==> src/rtl/pipe_stage_reg.sv <==
// rtl/pipe_stage_reg.sv - inter-stage pipeline register with valid/ready handshake,
// optional 2-entry skid buffer, flush-to-bubble and saturating stall counter.
module pipe_stage_reg #(
  parameter int                DATA_W  = 64,
  parameter logic [DATA_W-1:0] NOP_VAL = '0,
  parameter bit                SKID_EN = 1'b1,
  parameter int                CNT_W   = 16
) (
  input  logic              clk,
  input  logic              rst,
  input  logic              in_valid,
  output logic              in_ready,
  input  logic [DATA_W-1:0] in_data,
  input  logic              flush,
  output logic              out_valid,
  input  logic              out_ready,
  output logic [DATA_W-1:0] out_data,
  output logic [1:0]        occupancy,
  output logic [CNT_W-1:0]  stall_cycles
);

  localparam logic [1:0] ST_EMPTY = 2'd0;
  localparam logic [1:0] ST_ONE   = 2'd1;
  localparam logic [1:0] ST_TWO   = 2'd2;

  logic [1:0]        state_q, state_d;
  logic [DATA_W-1:0] main_q, main_d;
  logic [DATA_W-1:0] skid_q, skid_d;
  logic              rdy_q, rdy_d;
  logic [CNT_W-1:0]  stall_q, stall_d;
  logic              in_fire, out_fire;

  assign out_valid    = (state_q != ST_EMPTY);
  assign out_data     = main_q;
  assign occupancy    = state_q;
  assign stall_cycles = stall_q;
  assign in_fire      = in_valid & in_ready;
  assign out_fire     = out_valid & out_ready;

  // rdy_q also gates the single-entry variant so in_ready stays low until the first edge after reset
  if (SKID_EN) begin : g_skid
    assign in_ready = rdy_q;
  end else begin : g_noskid
    assign in_ready = rdy_q & (~out_valid | out_ready);
  end

  always_comb begin
    state_d = state_q;
    main_d  = main_q;
    skid_d  = skid_q;
    if (flush) begin
      state_d = ST_EMPTY;
      main_d  = NOP_VAL;
      skid_d  = NOP_VAL;
    end else begin
      case (state_q)
        ST_EMPTY: begin
          if (in_fire) begin
            state_d = ST_ONE;
            main_d  = in_data;
          end
        end
        ST_ONE: begin
          if (in_fire && out_fire) begin
            main_d = in_data;
          end else if (in_fire && SKID_EN) begin
            state_d = ST_TWO;
            skid_d  = in_data;
          end else if (out_fire) begin
            state_d = ST_EMPTY;
            main_d  = NOP_VAL;
          end
        end
        ST_TWO: begin
          if (out_fire) begin
            state_d = ST_ONE;
            main_d  = skid_q;
            skid_d  = NOP_VAL;
          end
        end
        default: begin
          state_d = ST_EMPTY;
          main_d  = NOP_VAL;
          skid_d  = NOP_VAL;
        end
      endcase
    end
  end

  always_comb begin
    rdy_d   = (state_d != ST_TWO);
    stall_d = stall_q;
    if (out_valid && !out_ready && (stall_q != {CNT_W{1'b1}})) begin
      stall_d = stall_q + {{(CNT_W-1){1'b0}}, 1'b1};
    end
  end

  always_ff @(posedge clk or negedge rst) begin
    if (!rst) begin
      state_q <= ST_EMPTY;
      main_q  <= NOP_VAL;
      skid_q  <= NOP_VAL;
      rdy_q   <= 1'b0;
      stall_q <= '0;
    end else begin
      state_q <= state_d;
      main_q  <= main_d;
      skid_q  <= skid_d;
      rdy_q   <= rdy_d;
      stall_q <= stall_d;
    end
  end

endmodule

==> config.mk <==
export PLATFORM = asap7
export DESIGN_NAME = pipe_stage_reg
export DESIGN_NICKNAME = d
export VERILOG_FILES = /design/src/rtl/pipe_stage_reg.sv
export SDC_FILE = /design/constraint.sdc
export NUM_CORES = 1
export LEC_CHECK = 0
export BUFFER_PORTS_ARGS = -buffer_cell BUFx2_ASAP7_75t_R
export CORE_ASPECT_RATIO = 1.75
export CORE_MARGIN = 2
export CORE_UTILIZATION = 58
export CORNER = BC
export CTS_BUF_LIST = BUFx16f_ASAP7_75t_R
export DETAILED_ROUTE_END_ITERATION = 6
export GPL_TIMING_DRIVEN = 1
export PLACE_DENSITY = 0.83
export SLEW_MARGIN = 20
export SYNTH_ARGS = -nofsm -noshare
export SYNTH_HDL_FRONTEND = slang
export SYNTH_SLANG_ARGS = --single-unit
==> constraint.sdc <==
# times in ps, capacitances in fF
create_clock -name clk -period 230 [get_ports clk]
set_clock_uncertainty 5 [all_clocks]
set_input_delay 23 -clock clk [delete_from_list [all_inputs] [get_ports clk]]
set_output_delay 23 -clock clk [all_outputs]
set_load 0.5 [all_outputs]
Word level (Yosys, flattened, before mapping) --
Cells that the tools add are included.
Word-level totals: register bits after elaboration 147, input bits 69, output and inout bits 84, word-level logic and storage cells 44
Cells by class: $add $sub $neg 1, eq/ne operators 11, multiplexer cells 17, bitwise operators 2, reductions and logical operators 8
Operators with widths (number):
- $mux 64 | 8
- $pmux 64 s3 | 2
- $add 16x1->16 const B | 1
- $ne 16x16->1 const B | 1
- $mux 2 | 6
- $ne 3x3->1 const B | 4
- $ne 4x4->1 const B | 2
- $reduce_and 4->1 | 2
- $pmux 2 s3 | 1
- $ne 2x2->1 const B | 2
- $logic_and 1x1->1 | 3
- $and 1x1->1 | 2
- $eq 2x1->1 const B | 1
- $eq 2x2->1 const B | 1
- $logic_not 2->1 | 1
- $reduce_bool 2->1 | 1
- $logic_not 1->1 | 1

Longest topological paths before layout --
Gate-level depths: netlist (run 1).
word-level depth 8, depth in mapped cells 7, depth with buffers taken out 4

Worst setup path after synthesis (run 1) --
Ideal clock, no wire load.
path kind reg2reg, from reg stall_q[2] (netlist: stall_cycles[2]), to reg stall_q[12] (netlist: stall_cycles[12]), setup time 15.1 ps, data arrival time 163.6 ps, required time 209.9 ps, slack 46.3 ps, stages on the path, launching flop included 6, buffers on the path 1, period minus slack after synthesis 183.7 ps, cell sequence DFFASRHQNx1 > OR5x1 > OR4x1 > BUFx6f > AND4x2 > AOI21x1
Between the ends: word-level cells in the longest chain between the ends 2, elaborated cells between the ends (all ways) 3, classes of those cells add/sub (1); eq/ne (1); reduce/logical (1)
Ends and longest elaborated chain:
- from (decl) | RTL line 30 | logic [CNT_W-1:0] stall_q, stall_d;
- from (signal assigned) | RTL line 110 | stall_q <= stall_d;
- branches (longest 2 deep; another with $add 16x1->16)
Several ways; the timed one is not identified. A chain may end at the register's enable or synchronous reset.

Worst setup path after layout (run 1) --
from reg state_q[0] (netlist: occupancy[0]), to out occupancy[0]
RTL lines:
- from (decl) | RTL line 26 | logic [1:0] state_q, state_d;
- from (signal assigned) | RTL line 106 | state_q <= state_d;
- to (decl) | RTL line 18 | output logic [1:0] occupancy,
No word-level cell between the ends.

==> impl_metrics.ini, run 1 <==
[route]
firstDrtPassIters = 4
drc = 0
routed_wl_mm = 2.96
route.vias.total = 9468
antenna_left = 0
wl_per_cell_um = 2.22
drt_iter0_drc = 262
via_per_inst = 7.10

[cts]
cts_made_buffers = 17
cts_root_buffer = BUFx16f
cts.reportedPaths.clkPinSlew_ps = 9
htree_num_levels = 4
cts_tree = done
worstSkewPairLatency_ps = 47
clk_path_buf_depth = 2
clock_sinks = 147

[setup_path]
path_cells = INVx2, BUFx4, BUFx2
cp_max_fo = 50
cp.required_ps = 202
crit_slowest_cell = DFFASRHQNx1
critical_path.reg2reg.endpoint = occupancy[0]$_DFF_PN0_
cp-end-kind = primary output
r2r_slack_ps = 8
start_kind = register
reg2reg_depth = 5
crit_start = occupancy[0]$_DFF_PN0_
path_class = register to primary output
slowest_delay_ps = 45
arrival_ps = 196
r2r_start = occupancy[0]$_DFF_PN0_

[timing]
fin_crit_sh_pct = 97.5
setup_viol = 0
holdWs_ps = 2.09
tightest_slew_ps = 174
rsz0062_at_grt = false
slew_headroom_pct = 45.6
finalSetupTns_ps = 0
final-hold-violation-count = 0
worst_slack_ps = 5.85
slew_violations = 0
max_freq_mhz = 4460
min_period_ps = 224

[place]
placedCellCount = 1232
dp_slack_ps = 21.5
io_buffers = 152
hpwlAfterDp_mm = 2.01
finalWeightedCongestion = 0.580

[finish]
n_fill_cell = 1017
utilization_pct = 73.7
antenna_cells = 0
nets = 1251
seqCellArea_sq_um = 55.7
final_cells = 1333
multi_input_area_sq_um = 52.4
drive_above_1_share_pct = 42.2
area_growth_pct = 23.9

[power_and_ir_drop]
p_comb_share_pct = 26.2
p_sw_mw = 0.904
power_switching_share_pct = 33.4
clkPwrFrac_pct = 41.9
ir_drop_mv = 9.40
total_leakage_power_nw = 75.3
p_int_mw = 1.80
p_per_area_nw_per_um2 = 17800
seqPwrFrac_pct = 32.0

[die]
initial_core_util_pct = 59.5
dieArea_sq_um = 348
io_pins = 153
die_y_um = 23.2
std_cell_rows = 70
coreArea_sq_um = 206
die_w_um = 15.0

[synthesis]
yosysWarningCount = 1
synth.distinct_cells = 35
synthTopCellsByArea = DFFASRHQNx1, OA21x2, OAI22x1, OA22x2, AND4x1
synth_commonest_cells = INVx1, DFFASRHQNx1, OA21x2
synth_area_leader_cell = DFFASRHQNx1
avgSynthCellArea_sq_um = 0.146
ys_seq_area_share_pct = 45.4
ys.flop_type = DFFASRHQNx1
syn_area_sq_um = 123
synth_cells = 839
yosysMostFrequentCell = INVx1
netlist.area_leader.share_pct = 45.4
async_flop_share_pct = 100
synth_seq_cells = 147

[global_route]
grt_use_total_pct = 10.1
gr-total-overflow = 0
grt_pass1_vias = 8578
grt_pass1_wl_mm = 4.62
grt_max_degree = 66

[min_path]
min_path_type = input pin to asynchronous set/reset pin

[status]
status = complete, no violations

[job]
drv_cap = 0
[stage by stage]
step | total power, mW | instance area [sq um]
after floorplan | 1.35 | 129
after global placement | 1.55 | 140
after detailed placement | 1.56 | 140
after CTS | 2.71 | 152
after global routing | 2.78 | 152
final | 2.71 | 152
[registers in the layout, summed over array words and instances (netlist names)]
register	flops
stall_cycles	16
skid_q	64
in_ready	1
occupancy	2
out_data	64
[critical path, delay by kind of cell, from the launching register on]
family,cells,cell delay (ps)
buf+inv,3,79
flops,1,45
[cell usage in the layout (no fill, tap or decap), drive strengths merged, types with 5 or more instances in the layout]
master / count
INV: 165
OR3: 5
NAND2: 67
NOR2: 6
XNOR2: 12
AND2: 7
AND4: 70
AOI21: 7
OAI22: 64
DFFASRHQN: 147
AND3: 7
BUF: 275
TIEHI: 147
OA22: 61
OA21: 136
[area by class of cell]
class | instances | area share, %
multi-input combinational | 459 | 34.5
sequential | 147 | 36.7
inverter | 152 | 4.42
timing repair buffer | 258 | 13.4
clock inverter | 13 | 0.585
tap | 140 | 2.69
tie | 147 | 4.23
clock buffer | 17 | 3.59
[repair_timing]
item,in CTS,in global routing
hold buffers,70,0
endpoints found under the hold margin,161,0
gates resized for setup,0,1
setup buffers,0,1
endpoints found under the setup margin,0,2
[how the worst max path moves through the flow]
| stage | depth (start not counted) | endpoint | slack (ps) |
|---|---|---|---|
| after global placement | 5 | out_data[62]$_DFFE_PN0P_ | 24 |
| after CTS | 4 | out_valid | 4 |
| after floorplan | 5 | stall_cycles[12]$_DFFE_PN0P_ | 46 |
| after detailed placement | 5 | out_data[15]$_DFFE_PN0P_ | 22 |
| final | 3 | occupancy[0] | 6 |
| after global routing | 3 | occupancy[0] | 4 |
[logic make-up (layout without fill, tap and decap cells)]
group           after synthesis  in the layout  share of synthesized area, %
flops                       147            147                          45.4
buf+inv                     232            440                          11.8
compound gates              275            275                          27.7
simple gates                172            172                          13.3
xor+xnor                     12             12                          1.69
other cells                   1            147                        0.0357
[layer usage]
layer  track usage [%]  wire, um  up-vias
M6                   0         0        0
M3                21.8      1580      756
M1                   -         -     3403
M5                2.93       111        0
M2                21.1       936     5215
M4                3.10       332       94
M7                   0         0        -
[power by group through the flow]
stage | logic (mW) | clock network, mW | registers, mW
2_1_floorplan | 0.480 | 0 | 0.871
3_3_place_gp | 0.673 | 0 | 0.876
3_5_place_dp | 0.680 | 0 | 0.877
4_1_cts | 0.709 | 1.14 | 0.866
5_1_grt | 0.744 | 1.17 | 0.872
6_report | 0.708 | 1.13 | 0.865
(Power assumes the default switching activity.)
==> run 2: changes to the inputs <==
--- a/config.mk
+++ b/config.mk
@@ -5,6 +5,7 @@
 export SDC_FILE = /design/constraint.sdc
 export NUM_CORES = 1
 export LEC_CHECK = 0
+export ABC_AREA = 1
 export BUFFER_PORTS_ARGS = -buffer_cell BUFx2_ASAP7_75t_R
 export CORE_ASPECT_RATIO = 1.75
 export CORE_MARGIN = 2
==> impl_metrics.ini, run 2 <==
[setup_path]
arrival_ps = 257
crit_start = occupancy[1]$_DFF_PN0_
path_class = register to register
cp.required_ps = 253
r2r_start = occupancy[1]$_DFF_PN0_
reg2reg_depth = 7
crit_path_end = skid_q[45]$_DFFE_PN0P_
path_cells = INVx4, AO21x1, NAND2x1, NAND2x2, BUFx24, NOR2x1, AOI211x1
cp-end-kind = register
start_kind = register
slowest_delay_ps = 59
critical_path.reg2reg.endpoint = skid_q[45]$_DFFE_PN0P_
crit_slowest_cell = DFFASRHQNx1
r2r_slack_ps = -4
cp_max_fo = 52

[power_and_ir_drop]
ir_drop_mv = 13.6
total_power_mw = 2.54
p_per_area_nw_per_um2 = 16200
total_leakage_power_nw = 75.5

[route]
firstDrtPassIters = 4
routed_wl_mm = 2.76
route.vias.total = 8810
wl_per_cell_um = 2.03
drt_iter0_drc = 138
via_per_inst = 6.47
wl_m3_mm = 1.49
wl_m4_um = 295
antenna_left = 0
drc = 0
drt-m2-wl_um = 890

[place]
dpl_cell_area_sq_um = 145
hpwlAfterDp_mm = 2.00
placedCellCount = 1264
finalWeightedCongestion = 0.577
io_buffers = 152

[global_route]
grt_pass1_wl_mm = 4.42
grt_max_degree = 54
grt_pass1_vias = 8447
grt_use_total_pct = 9.48
gr-total-overflow = 0

[timing]
tightest_slew_ps = 142
worst_slack_ps = -3.69
slew_headroom_pct = 55.5
min_period_ps = 234
rsz0062_at_grt = true
final-hold-violation-count = 0
fin_crit_sh_pct = 102
max_freq_mhz = 4280
slew_violations = 0
finalSetupTns_ps = -18.8
setup_viol = 8

[cts]
clock_sinks = 147
cts_made_buffers = 17
htree_num_levels = 4
cts_root_buffer = BUFx16f
post-cts-setup-buffer-count = 0
cts.reportedPaths.clkPinSlew_ps = 10
worstSkewPairLatency_ps = 48
cts_resized = 0
clk_path_buf_depth = 2
cts_tree = done

[synthesis]
synthTopCellsByArea = DFFASRHQNx1, AOI22x1, OAI22x1, AND2x2, AOI211x1
synth_seq_cells = 147
avgSynthCellArea_sq_um = 0.147
async_flop_share_pct = 100
yosysWarningCount = 1
synth_cells = 853
yosysMostFrequentCell = INVx1
ys.flop_type = DFFASRHQNx1
ys_seq_area_share_pct = 44.5
synth_area_leader_cell = DFFASRHQNx1
netlist.area_leader.share_pct = 44.5
syn_area_sq_um = 125
synth.distinct_cells = 33
synth_commonest_cells = INVx1, DFFASRHQNx1, AND2x2

[finish]
drive_above_1_share_pct = 35.3
utilization_pct = 74.1
nets = 1277
antenna_cells = 0
area_growth_pct = 24.9
final_cells = 1362
design_area_sq_um = 156
final_cell_mix = BUFx2, INVx1, DFFASRHQNx1, TIEHIx1, AND2x2
final_common_cell = BUFx2

[job]
drv_cap = 0

[die]
coreArea_sq_um = 211
die_w_um = 15.1
initial_core_util_pct = 59.3
dieArea_sq_um = 354
die_y_um = 23.4
io_pins = 153
std_cell_rows = 71

[status]
status = finished with violations
violations = setup timing

[min_path]
min_path_type = input pin to register
==> run 2: cell families after synthesis <==
family | after synthesis | share of synthesized area, %
AO/OA/AOI/OAI | 240 | 26.3
flip-flops | 147 | 44.5
other | 1 | 0.0349
XOR/XNOR | 9 | 1.15
AND/OR/NAND/NOR | 238 | 17.6
buffers and inverters | 218 | 10.5
==> run 2: metal layers <==
layer	vias up	global-route usage, %	part of all wire [%]
M5	0	2.38	3.1
M2	4824	19.7	32
M4	94	3.55	11
M6	0	0	0
M3	559	20.4	54
M7	-	0	0
M1	3333	-	-
==> run 2: worst max-delay path, delay by kind of cell, from the launching register on <==
family          cells  cell delay, ps
simple gates        3              47
flops               1              59
compound gates      2              33
buf+inv             2              40
==> run 2: repair_timing <==
action / 4_1_cts / 5_1_grt
endpoints found under the setup margin: 0 / 2
endpoints found under the hold margin: 168 / 0
hold buffers: 67 / 0
==> run 2: where the power goes <==
group	internal [mW]	switching [mW]
Sequential	0.718	0.0581
Clock	0.705	0.453
Combinational	0.260	0.345
Total	1.68	0.856
==> run 2: worst min-delay path by stage <==
stage | startpoint | end | slack, ps | cells past startpoint
after floorplan | rst | in_ready$_DFF_PN0_ | 1 | 0
after global placement | out_data[44]$_DFFE_PN0P_ | out_data[44]$_DFFE_PN0P_ | 32 | 1
after detailed placement | out_data[58]$_DFFE_PN0P_ | out_data[58]$_DFFE_PN0P_ | 32 | 1
after CTS | in_data[58] | skid_q[58]$_DFFE_PN0P_ | 0.3 | 4
after global routing | in_data[53] | skid_q[53]$_DFFE_PN0P_ | 2 | 4
final | in_data[50] | skid_q[50]$_DFFE_PN0P_ | 3 | 4
==> run 2: layout make-up <==
type,count,area [sq um]
well taps,142,4.14
flip-flops and latches,147,55.7
fillers,1051,54.7
clock buffers,17,5.45
tie cells,147,6.43
inverters,158,7.12
multi-input cells,487,56.5
clock inverters,14,1.09
repair buffers,250,20.0
==> run 2: stage by stage <==
stage,hold WS [ps],setup slack [ps]
2_1_floorplan,1.10,25.9
3_3_place_gp,32.4,18.3
3_5_place_dp,32.4,15.6
4_1_cts,0.304,8.36
5_1_grt,1.82,-0.428
6_report,3.33,-3.69
